## src/rtl/pwm_bank_if.sv

```systemverilog
// Control/status bundle for pwm_bank: enable, period, duty write port and PWM outputs.
// The controller side drives through master; pwm_bank itself connects through slave.
interface pwm_bank_if #(
    parameter int WIDTH    = 10,
    parameter int CHANNELS = 4,
    parameter int CHW      = 2
);
    logic                en;
    logic [WIDTH-1:0]    period;
    logic                duty_wr;
    logic [CHW-1:0]      duty_ch;
    logic [WIDTH-1:0]    duty_data;
    logic [CHANNELS-1:0] pwm_out;
    logic                period_start;

    modport master (
        output en, period, duty_wr, duty_ch, duty_data,
        input  pwm_out, period_start
    );

    modport slave (
        input  en, period, duty_wr, duty_ch, duty_data,
        output pwm_out, period_start
    );
endinterface

```

## src/rtl/pwm_bank.sv

```systemverilog
// Bank of PWM channels sharing one counter, with shadow/active duty registers.
// Define PWM_BANK_CENTER_EN for center-aligned (up/down) counting; edge-aligned otherwise.
module pwm_bank #(
    parameter int WIDTH    = 10,
    parameter int CHANNELS = 4,
    parameter int CHW      = 2
) (
    input  logic         clk,
    input  logic         rst,
    pwm_bank_if.slave    bus
);
    logic [WIDTH-1:0]    cnt;
    logic [WIDTH-1:0]    cnt_nxt;
    logic [WIDTH-1:0]    shadow [CHANNELS];
    logic [WIDTH-1:0]    active [CHANNELS];
    logic [CHANNELS-1:0] pwm_q;
    logic                ps_q;
    logic                wrap;
    logic                start_evt;

`ifdef PWM_BANK_CENTER_EN
    // dir = 1 while counting down; it drops back to 0 as the count lands on 0,
    // so cnt == 0 with dir == 0 is the valley.
    logic dir;
    logic dir_nxt;

    always_comb begin
        wrap      = (cnt == '0) && !dir;
        start_evt = bus.en && wrap;
        cnt_nxt   = cnt;
        dir_nxt   = dir;
        if (!bus.en || bus.period == '0) begin
            cnt_nxt = '0;
            dir_nxt = 1'b0;
        end else if (!dir) begin
            if (cnt >= bus.period) begin
                cnt_nxt = cnt - WIDTH'(1);
                dir_nxt = 1'b1;
            end else begin
                cnt_nxt = cnt + WIDTH'(1);
            end
        end else if (cnt <= WIDTH'(1)) begin
            cnt_nxt = '0;
            dir_nxt = 1'b0;
        end else begin
            cnt_nxt = cnt - WIDTH'(1);
        end
    end

    always_ff @(posedge clk) begin
        if (rst) begin
            dir <= 1'b0;
        end else begin
            dir <= dir_nxt;
        end
    end
`else
    // >= rather than == so a period lowered below cnt wraps immediately.
    always_comb begin
        wrap      = (cnt >= bus.period);
        start_evt = bus.en && (cnt == '0);
        cnt_nxt   = cnt + WIDTH'(1);
        if (!bus.en || wrap) begin
            cnt_nxt = '0;
        end
    end
`endif

    always_ff @(posedge clk) begin
        if (rst) begin
            cnt   <= '0;
            pwm_q <= '0;
            ps_q  <= 1'b0;
            for (int i = 0; i < CHANNELS; i++) begin
                shadow[i] <= '0;
                active[i] <= '0;
            end
        end else begin
            cnt  <= cnt_nxt;
            ps_q <= start_evt;
            for (int i = 0; i < CHANNELS; i++) begin
                if (bus.duty_wr && (int'(bus.duty_ch) == i)) begin
                    shadow[i] <= bus.duty_data;
                end
                // Non-blocking read of shadow: a same-cycle write lands one period later.
                if (!bus.en || wrap) begin
                    active[i] <= shadow[i];
                end
                pwm_q[i] <= bus.en && (cnt < active[i]);
            end
        end
    end

    assign bus.pwm_out      = pwm_q;
    assign bus.period_start = ps_q;
endmodule

```

## src/flat_wrapper.sv

```systemverilog
// flat-port wrapper written by rule: the top's interface ports become plain ports
module pwm_bank_flat 
#(
    parameter int WIDTH    = 10,
    parameter int CHANNELS = 4,
    parameter int CHW      = 2
)
  (clk, rst, bus_en, bus_period, bus_duty_wr, bus_duty_ch, bus_duty_data, bus_pwm_out, bus_period_start);
  pwm_bank_if #(.WIDTH(WIDTH), .CHANNELS(CHANNELS), .CHW(CHW)) bus_i ();
  input  logic clk;
  input  logic rst;
  input wire logic [$bits(bus_i.en)-1:0] bus_en;
  input wire logic [$bits(bus_i.period)-1:0] bus_period;
  input wire logic [$bits(bus_i.duty_wr)-1:0] bus_duty_wr;
  input wire logic [$bits(bus_i.duty_ch)-1:0] bus_duty_ch;
  input wire logic [$bits(bus_i.duty_data)-1:0] bus_duty_data;
  output wire logic [$bits(bus_i.pwm_out)-1:0] bus_pwm_out;
  output wire logic [$bits(bus_i.period_start)-1:0] bus_period_start;
  assign bus_i.en = bus_en;
  assign bus_i.period = bus_period;
  assign bus_i.duty_wr = bus_duty_wr;
  assign bus_i.duty_ch = bus_duty_ch;
  assign bus_i.duty_data = bus_duty_data;
  assign bus_pwm_out = bus_i.pwm_out;
  assign bus_period_start = bus_i.period_start;
  pwm_bank #(.WIDTH(WIDTH), .CHANNELS(CHANNELS), .CHW(CHW)) u_core (.clk(clk), .rst(rst), .bus(bus_i));
endmodule
```

## config.mk

```make
export PLATFORM = ihp-sg13g2
export DESIGN_NAME = pwm_bank_flat
export DESIGN_NICKNAME = d
export VERILOG_FILES = /design/src/rtl/pwm_bank_if.sv /design/src/rtl/pwm_bank.sv /design/src/flat_wrapper.sv
export SDC_FILE = /design/constraint.sdc
export NUM_CORES = 1
export LEC_CHECK = 0
export ABC_CLOCK_PERIOD_IN_PS = 1600
export BUFFER_PORTS_ARGS = -buffer_cell sg13g2_buf_4
export CAP_MARGIN = 5
export CORE_AREA = 18 18 153 156
export CTS_BUF_LIST = sg13g2_buf_8
export CTS_CLUSTER_DIAMETER = 50
export DETAILED_ROUTE_END_ITERATION = 8
export DIE_AREA = 0 0 171 174
export PLACE_DENSITY = 0.7
export SLEW_MARGIN = 20
export SYNTH_ARGS = -nofsm -noshare
export SYNTH_HDL_FRONTEND = slang
export SYNTH_SLANG_ARGS = --single-unit
```

## constraint.sdc

```tcl
create_clock -name clk -period 1.6 [get_ports clk]
set_input_delay 0.08 -clock clk [delete_from_list [all_inputs] [get_ports clk]]
set_output_delay 0.08 -clock clk [all_outputs]
set_load 0.01 [all_outputs]
```

**Word-level counts from Yosys, hierarchy flattened**

Memory sizes are Yosys's and may differ from the RTL's.
Cells that the tools add are included.

- Bits in writable memories: 80
- Input bits: 26
- Memories: 2
- Output and inout bits: 5
- Logic and storage cells: 61
- Register bits after elaboration: 15

- Magnitude comparators: 5
- Reduce and logical (&&, ||, !) cells: 14
- Eq/ne operators: 3
- Bitwise gates (word level): 8
- Muxes and demuxes: 25
- Add/sub/neg operators: 1

Memory list:

| memory | depth | bits a word | rd ports | clocked after Yosys merged registers in | write ports | RTL line | text |
|---|---|---|---|---|---|---|---|
| u_core.active | 4 | 10 | 4 | 0 | 4 | pwm_bank.sv:15 | `logic [WIDTH-1:0] active [CHANNELS];` |
| u_core.shadow | 4 | 10 | 4 | 0 | 4 | pwm_bank.sv:14 | `logic [WIDTH-1:0] shadow [CHANNELS];` |

Operator list:

| operator | number |
|---|---|
| $mux W10 | 8 |
| $lt A10 B10 Y1 | 4 |
| $mux W1 | 17 |
| $add A10 B1 Y10 const B | 1 |
| $ge A10 B10 Y1 | 1 |
| $logic_not A10 Y1 | 1 |
| $logic_and A1 B1 Y1 | 9 |
| $or A1 B1 Y1 | 8 |
| $eq A2 B2 Y1 const B | 2 |
| $eq A2 B1 Y1 const B | 1 |
| $logic_not A2 Y1 | 1 |
| $reduce_or A2 Y1 | 1 |
| $logic_not A1 Y1 | 1 |
| $logic_or A1 B1 Y1 | 1 |

**Logic depth before layout (Yosys ltp)**

Gate-level depths: netlist (run 1).

- Word-level depth: 6
- Depth in mapped cells: 8
- Depth with buffers taken out: 6

**Worst setup path after synthesis (run 1)**

Ideal clock, no wire load.

- Kind: reg2reg
- Start point: reg u_core.cnt[2]
- End point: mem u_core.active[1][7], in the netlist u_core.active[0][17]
- Stages on the path, launching flop included: 8
- Period minus slack after synthesis: 1209 ps
- Path buffers: 2
- Data required time: 1478 ps
- Data arrival time: 1087 ps
- Setup slack: 391 ps
- Library setup time: 122 ps
- Cell sequence: dfrbpq_1 -> buf_16 -> a221oi_1 -> a221oi_1 -> or2_1 -> a21oi_2 -> buf_8 -> mux2_1

RTL lines:

| item | RTL line | text |
|---|---|---|
| from (decl) | pwm_bank.sv:12 | `logic [WIDTH-1:0] cnt;` |
| from (signal assigned) | pwm_bank.sv:79 | `cnt <= cnt_nxt;` |
| to (decl) | pwm_bank.sv:15 |  |

==> results.cfg, run 1 <==
[cts]
cts_buffers = 17
cts_root_buf = buf_8
postCtsSetupBuffers = 0
clkTransAtPathRegs_ns = 0.03
cts_hold_buf = 0
cts_tree = done
clock_latency_ns = 0.23
post_cts_resized = 0
cts.htree.levels = 4
clockBufferDepth = 2
cts_sinks = 95

[floorplan]
dieArea_um2 = 29800
tapCellCount = 0
die_w_um = 171
std_cell_rows = 36
io_pins = 31
die_h_um = 174
initial_utilization_pct = 48.8
coreArea_um2 = 18300

[logic_synthesis]
yosys.area.top_type = dfrbpq_1
ys_ff_latch = 95
syn_avg_cell_area_um2 = 19.0
syn_area_um2 = 8930
yosysWarnings = 1
synth.area.top_cells = dfrbpq_1 (52%), mux2_1 (16%), nor2b_1 (8.1%), nor2_1 (3.0%), nand2b_1 (2.4%)
synth.most_common_cell = dfrbpq_1
netlist-cell-type-count = 29
ys_top_cells_by_count = dfrbpq_1 (95), mux2_1 (80), nor2b_1 (80), nor2_1 (37), inv_1 (25)
synthFlopType = dfrbpq_1
synth.top_cell.area_share_pct = 52.1
syn_inst = 471
yosysSeqAreaShare_pct = 52.1

[power_and_ir_drop]
power_leakage_nw = 545
cellPowerDensity_nw_per_um2 = 474
ir_drop_mv = 4.49
power_mw = 4.90

[global_route]
grt_max_degree = 17
grt_pass1_vias = 3565
grt_first_pass_wirelength_mm = 22.5
grt_overflow = 0
antenna_found_initial = 0
grtUsageTotal_pct = 6.67

[route]
antenna_left = 0
wl_metal2_mm = 7.19
drc = 0
viasPerCell = 5.32
dr_wl_metal4_um = 418
routed_wl_mm = 13.7
first_pass_iters = 4
drtIter0Drc = 164
wire_per_inst_um = 22.2
metal3RoutedLength_mm = 6.13
route.vias.total = 3301

[critical_path]
end_kind = flop
path_cells = a221oi_1, a221oi_1, or2_1, a21oi_2, buf_8, buf_2, mux2_1
path_delay_family = compound AO/OA/AOI/OAI gates
cp.required_ns = 1.70
r2r_start = u_core.cnt[2]
cp-start-kind = flop
cpMaxStageDelayCell = dfrbpq_1
crit_type = flop to flop
critPathMostFrequentCell = a221oi_1
r2r_end = u_core.active[0][36]
cp_data_arrival_time_ns = 1.54
path_max_fanout = 8
worst-path-buf-inv = 2
rrSetupSlack_ns = 0.17
reg2reg_depth = 7
cp_slowest_stage_delay_ns = 0.26

[status]
violations = fanout limit
status = complete, but fails checks

[sta]
setup_viol = 0
clock_skew_ns = 0.00358
worstMarginPinSlew_ns = 0.299
fmax_ghz = 0.698
maxSlewViolCount = 0
finalSetupTns_ns = 0
hold_viol = 0
relSlewSlack_pct = 88.1
rsz0062_at_grt = false
period_needed_ns = 1.43
finalCritPeriodShare_pct = 89.6
drv_fanout = 1

[cells_and_area]
syn_to_final_growth_pct = 15.7
multi_input_area_um2 = 3710
nets = 647
drive_gt1_share_pct = 8.71
nFillCells = 1000
seqCellArea_um2 = 4650
antenna_cells = 0
fin_cells = 620

[worst_hold_path]
min_path_cells = 2
hold_end = u_core.shadow[1][1]
hp-class = input pin to flop
holdCritStartpoint = bus_duty_data[1]

[placement]
hpwl_mm = 11.2
port_buffers = 30
dp.cells = 602
place_congestion = 0.484

[run]
cap_violations = 0
## cell usage in the layout, fill, tap and decap left out, types with 9 or more instances in the layout
cell type   n
dfrbpq_1   95
nor2b_1    80
tiehi      95
a21oi_1     9
mux2_1     80
nor2_1     37
nand2_1    12
o21ai_1    22
buf_4      30
buf_8      18
inv_1      26
a22oi_1    13
buf_1      31
nand2b_1   24
## metal layers
layer   global-route usage [%]  part of all wire [%]
Metal4                   0.298                   3.0
Metal2                    16.3                    52
Metal3                    10.7                    45
Metal5                       0                     0
## how the worst max path moves through the flow
| stage | to | from | slack [ns] | cells past startpoint |
|---|---|---|---|---|
| CTS | u_core.active[0][36] | u_core.cnt[6] | 0.17 | 6 |
| finish | u_core.active[0][36] | u_core.cnt[2] | 0.17 | 7 |
| detailed placement | u_core.active[0][36] | u_core.cnt[6] | 0.19 | 6 |
| global route | u_core.active[0][36] | u_core.cnt[2] | 0.05 | 7 |
| floorplan | u_core.active[0][17] | u_core.cnt[2] | 0.39 | 7 |
| global placement | u_core.active[0][18] | u_core.cnt[2] | 0.22 | 7 |
## through the flow
stage,hold WS [ns],setup WS [ns],util (%),area [um^2]
5_1_grt,0.0273,0.0535,56.5,10300
2_1_floorplan,0.209,0.391,-,9620
3_3_place_gp,0.286,0.217,54.3,9930
4_1_cts,0.0384,0.172,56.5,10300
6_report,0.0534,0.167,56.5,10300
3_5_place_dp,0.285,0.191,54.3,9930
## sequential cells by signal (all words and copies together), names as in the netlist
signal and flops:
u_core.shadow 40, u_core.active 40, u_core.bus.pwm_out 4, u_core.cnt 10, u_core.bus.period_start 1
## cell type report
cell class | count | share of cell area, %
inverter | 26 | 1.49
tie | 95 | 6.67
timing repair buffer | 66 | 6.97
sequential | 95 | 45.0
clock inverter | 1 | 0.0526
multi-input combinational | 320 | 35.9
clock buffer | 17 | 3.88
## report_power, final
| group | internal [mW] | switching (mW) | total [mW] |
|---|---|---|---|
| Sequential | 3.29 | 0.0135 | 3.30 |
| Combinational | 0.139 | 0.127 | 0.267 |
| Clock | 0.775 | 0.551 | 1.33 |
| Total | 4.20 | 0.692 | 4.90 |
## cell families (layout without fill, tap and decap cells)
kind of cell / Yosys count / after routing / synth area share [%]
buffers and inverters: 55 / 110 / 6.26
DFF: 95 / 95 / 52.1
xor gates and xnor gates: 11 / 11 / 1.79
muxes: 80 / 80 / 16.2
and+or+nand+nor: 173 / 173 / 17.0
AOI/OAI and AO/OA: 56 / 56 / 6.57
other: 1 / 95 / 0.0812
(Power assumes the default switching activity.)
==> run 2: changes to the inputs <==
CELL_PAD_IN_SITES_DETAIL_PLACEMENT = 1   (was not set)
CELL_PAD_IN_SITES_GLOBAL_PLACEMENT = 1   (was not set)
PLACE_DENSITY = 0.82   (was 0.7)
==> run 2 against run 1 <==
  * The flow still finishes with violations (fanout limit)
  * Count of clock-buffer cells in the layout stayed put
  * Via count up 1.9%
  * Setup slack worse by 0.059 ns
  * First-iteration DRC count rose by 6.1%
  * Register-to-register slack worse by 0.06 ns
  * Cell area about the same
  * Clock skew rose by 0.0018 ns
  * Sequential share of layout area barely moved
  * Final cell count increased by 0.16%
  * Largest cell class unchanged
  * Highest routed layer unchanged
==> results.cfg, run 2 (synthesis gave the netlist of run 1 again) <==
[global_route]
antenna_found_initial = 0
grt_pass1_vias = 3675
grt_max_degree = 17
grt_overflow = 0
grt_first_pass_wirelength_mm = 24.8
grtUsageTotal_pct = 7.36

[route]
first_pass_iters = 4
metal3RoutedLength_mm = 6.68
route.vias.total = 3363
drc = 0
wire_per_inst_um = 24.7
routed_wl_mm = 15.3
antenna_left = 0
wl_metal2_mm = 8.32
drtIter0Drc = 174
dr_wl_metal4_um = 308
highest_layer = Metal4
viasPerCell = 5.42

[power_and_ir_drop]
internal_power_mw = 4.20
switching_share_pct = 14.5
seq_power_share_pct = 67.2
switchingPower_mw = 0.714
cellPowerDensity_nw_per_um2 = 476
power_leakage_nw = 489
share_comb_of_total_power_pct = 5.6
ir_drop_mv = 3.46
power.share.clock_pct = 27.3

[cts]
cts_tree = done
cts_sinks = 95
cts_buffers = 17
clockBufferDepth = 2
postCtsSetupBuffers = 0
post_cts_resized = 0
cts.htree.levels = 4
cts_hold_buf = 0
cts_root_buf = buf_8
clkTransAtPathRegs_ns = 0.03
clock_latency_ns = 0.23

[sta]
drv_fanout = 1
finalCritPeriodShare_pct = 93.3
worstMarginPinSlew_ns = 0.332
maxSlewViolCount = 0
holdWs_ns = 0.0538
period_needed_ns = 1.49
setup_viol = 0
clock_skew_ns = 0.00540
finalSetupTns_ns = 0
rsz0062_at_grt = false
hold_viol = 0
relSlewSlack_pct = 86.8
fmax_ghz = 0.670

[floorplan]
initial_utilization_pct = 48.8
dieArea_um2 = 29800
die_h_um = 174
die_w_um = 171
tapCellCount = 0
std_cell_rows = 36
coreArea_um2 = 18300
io_pins = 31

[critical_path]
worst-path-buf-inv = 2
end_kind = flop
cp-start-kind = flop
cp_data_arrival_time_ns = 1.60
r2r_end = u_core.active[0][8]
path_cells = a221oi_1, a221oi_1, or2_1, a21oi_2, buf_2, buf_1, mux2_1
r2r_start = u_core.cnt[2]
cp.required_ns = 1.71
crit_type = flop to flop
reg2reg_depth = 7
path_delay_family = compound AO/OA/AOI/OAI gates
cp_slowest_stage_delay_ns = 0.26
cpMaxStageDelayCell = dfrbpq_1
path_max_fanout = 8
critPathMostFrequentCell = a221oi_1
rrSetupSlack_ns = 0.11

[run]
cap_violations = 0

[cells_and_area]
final_cell_area_um2 = 10300
reg_top3 = u_core.active: 40 flops, u_core.shadow: 40 flops, u_core.cnt: 10 flops
drive_gt1_share_pct = 9.02
syn_to_final_growth_pct = 15.7
antenna_cells = 0
layout_common_cells = dfrbpq_1 (95), tiehi (95), nor2b_1 (80), mux2_1 (80), nor2_1 (37)
nets = 648

[status]
violations = fanout limit
status = complete, but fails checks

[placement]
port_buffers = 30
hpwl_mm = 12.2
place_congestion = 0.480
post_dp_cell_area_um2 = 9930

[worst_hold_path]
holdCritStartpoint = bus_duty_data[2]
hp-class = input pin to flop
hold_end = u_core.shadow[2][2]
min_path_cells = 2
-- run 2: layout make-up --
cell class / instances / area (um^2)
tie: 95 / 689
fill: 1183 / 7950
clock buffer: 17 / 401
clock inverter: 1 / 5.44
inverter: 26 / 154
multi-input combinational: 320 / 3710
timing repair buffer: 67 / 717
sequential: 95 / 4650
-- run 2: worst max-delay path by stage --
stage / start / endpoint / slack [ns] / cells past startpoint
final: u_core.cnt[2] / u_core.active[0][8] / 0.11 / 7
after global routing: u_core.cnt[2] / u_core.active[0][8] / 0.007 / 7
after CTS: u_core.cnt[2] / u_core.active[0][8] / 0.08 / 7
after detailed placement: u_core.cnt[2] / u_core.active[0][8] / 0.11 / 7
after global placement: u_core.cnt[2] / u_core.active[0][18] / 0.19 / 7
after floorplan: u_core.cnt[2] / u_core.active[0][17] / 0.39 / 7
-- run 2: power groups by stage --
stage          clock, mW  sequential [mW]  combinational (mW)
6_report            1.34             3.30               0.273
5_1_grt             1.46             3.30               0.302
4_1_cts             1.38             3.30               0.270
3_5_place_dp           0             3.34               0.269
3_3_place_gp           0             3.33               0.260
2_1_floorplan          0             3.33               0.189
-- run 2: per-stage QoR --
stage               util, %  power (mW)  setup slack [ns]  cells
CTS                    56.5        4.95            0.0836    621
global placement       54.3        3.59             0.192    603
global route           56.5        5.07           0.00710    621
detailed placement     54.3        3.60             0.107    603
finish                 56.5        4.92             0.108    621
floorplan                 -        3.52             0.391    565
-- run 2: metal layers --
layer | up-vias | GRT usage, %
Metal5 | - | 0
Metal1 | 1863 | -
Metal2 | 1461 | 18.5
Metal3 | 39 | 11.6
Metal4 | 0 | 0
==> run 3: changes to the inputs <==
CELL_PAD_IN_SITES_DETAIL_PLACEMENT = 0   (was 1)
==> run 3 against run 2 <==
  * The flow still finishes with violations (fanout limit)
  * Hold slack better by 0.0059 ns
  * Sequential cell count unchanged
  * Setup slack improved by 0.029 ns
  * Maximum frequency grew 2.0%
  * Clock power is essentially flat
  * Clock skew grew 0.0031 ns
  * Via count is 2.0% lower
  * Final cell count stayed put
  * Critical path type unchanged
  * Largest cell class unchanged
==> results.cfg, run 3 (synthesis gave the netlist of run 1 again) <==
[status]
status = complete, but fails checks
violations = fanout limit

[critical_path]
cpMaxStageDelayCell = dfrbpq_1
crit_type = flop to flop
path_cells = a221oi_1, a221oi_1, or2_1, a21oi_2, buf_2, buf_2, mux2_1
end_kind = flop
cp-start-kind = flop
cp_slowest_stage_delay_ns = 0.26
path_max_fanout = 8
cp_data_arrival_time_ns = 1.56
cp.required_ns = 1.70

[cells_and_area]
nets = 648
multi_input_area_um2 = 3710
antenna_cells = 0
syn_to_final_growth_pct = 15.7
drive_gt1_share_pct = 9.18
seqCellArea_um2 = 4650
reg_top3 = u_core.active: 40 flops, u_core.shadow: 40 flops, u_core.cnt: 10 flops
nFillCells = 984
layout_common_cells = dfrbpq_1 (95), tiehi (95), nor2b_1 (80), mux2_1 (80), nor2_1 (37)

[floorplan]
initial_utilization_pct = 48.8
tapCellCount = 0
io_pins = 31
die_w_um = 171
std_cell_rows = 36
coreArea_um2 = 18300
die_h_um = 174
dieArea_um2 = 29800

[cts]
clkTransAtPathRegs_ns = 0.03
cts_tree = done
cts_sinks = 95
cts.htree.levels = 4
clock_latency_ns = 0.23
cts_buffers = 17
cts_hold_buf = 0
cts_root_buf = buf_8
clockBufferDepth = 2

[power_and_ir_drop]
ir_drop_mv = 3.84
power_leakage_nw = 549
cellPowerDensity_nw_per_um2 = 474
power_mw = 4.90

[route]
route.vias.total = 3297
wire_per_inst_um = 22.1
antenna_left = 0
metal3RoutedLength_mm = 6.41
drc = 0
wl_metal2_mm = 7.16
dr_wl_metal4_um = 182
drtIter0Drc = 169
routed_wl_mm = 13.7
viasPerCell = 5.31
first_pass_iters = 4

[sta]
worstMarginPinSlew_ns = 0.340
rsz0062_at_grt = false
post-route-worst-setup-slack_ns = 0.137
setup_viol = 0
drv_fanout = 1
relSlewSlack_pct = 86.4
period_needed_ns = 1.46
clock_skew_ns = 0.00852
fmax_ghz = 0.684
hold_viol = 0
finalSetupTns_ns = 0
finalCritPeriodShare_pct = 91.4
maxSlewViolCount = 0

[global_route]
grt_first_pass_wirelength_mm = 22.2
antenna_found_initial = 0
grt_max_degree = 17
grtUsageTotal_pct = 6.50
grt_overflow = 0
grt_pass1_vias = 3534

[run]
cap_violations = 0

[placement]
hpwl_mm = 10.9
place_ws_ns = 0.120
port_buffers = 30
place_congestion = 0.480

[worst_hold_path]
hp-class = input pin to flop
[run 3: cell count changes in the layout (fill, tap and decap cells not counted)]
cell and delta:
buf_1 -1, buf_2 +1
[run 3: power by group]
| group | internal (mW) | total, mW | switching, mW |
|---|---|---|---|
| Sequential | 3.29 | 3.30 | 0.0140 |
| Combinational | 0.138 | 0.267 | 0.129 |
| Clock | 0.775 | 1.33 | 0.556 |
| Total | 4.20 | 4.90 | 0.698 |
[run 3: path summary, 6_finish.rpt]
| kind | from | endpoint | slack [ns] | cells past startpoint |
|---|---|---|---|---|
| worst max-delay path | u_core.cnt[2] | u_core.active[0][14] | 0.14 | 7 |
| worst min-delay path | bus_duty_data[5] | u_core.shadow[1][5] | 0.06 | 2 |
| worst max register to register | u_core.cnt[2] | u_core.active[0][14] | 0.14 | 7 |
| worst min register to register | u_core.active[0][38] | u_core.bus.pwm_out[3] | 0.36 | 2 |
[run 3: through the flow]
stage / hold WS [ns] / instances / instance area (um^2) / util (%)
6_report: 0.0597 / 621 / 10300 / 56.5
5_1_grt: 0.0329 / 621 / 10300 / 56.5
4_1_cts: 0.0432 / 621 / 10300 / 56.5
3_5_place_dp: 0.287 / 603 / 9930 / 54.3
3_3_place_gp: 0.286 / 603 / 9930 / 54.3
2_1_floorplan: 0.209 / 565 / 9620 / -
[run 3: what timing repair did]
action                                 CTS  global route
endpoints found under the hold margin    0             0
resized for setup                        0             1
setup endpoints to repair                0             1
setup buffers                            0             0
[run 3: worst max-delay path, delay by kind of cell (launching register included)]
| family | cells | cell delay (ns) |
|---|---|---|
| flip-flops | 1 | 0.26 |
| AND/OR/NAND/NOR | 1 | 0.15 |
| buffers and inverters | 2 | 0.32 |
| AO/OA/AOI/OAI | 3 | 0.42 |
| multiplexers | 1 | 0.19 |
[run 3: cell type report]
class,count,area share [%]
flip-flops and latches,95,45.0
multi-input cells,320,35.9
repair buffers,67,6.95
tie cells,95,6.67
clock buffers,17,3.88
inverters,26,1.49
clock inverters,1,0.0527
[run 3: metal layers]
layer	global-route usage, %	share of wire, %	up-vias
Metal5	0	0	-
Metal4	0.0745	1.3	0
Metal3	11.0	47	37
Metal2	15.4	52	1407
Metal1	-	-	1853
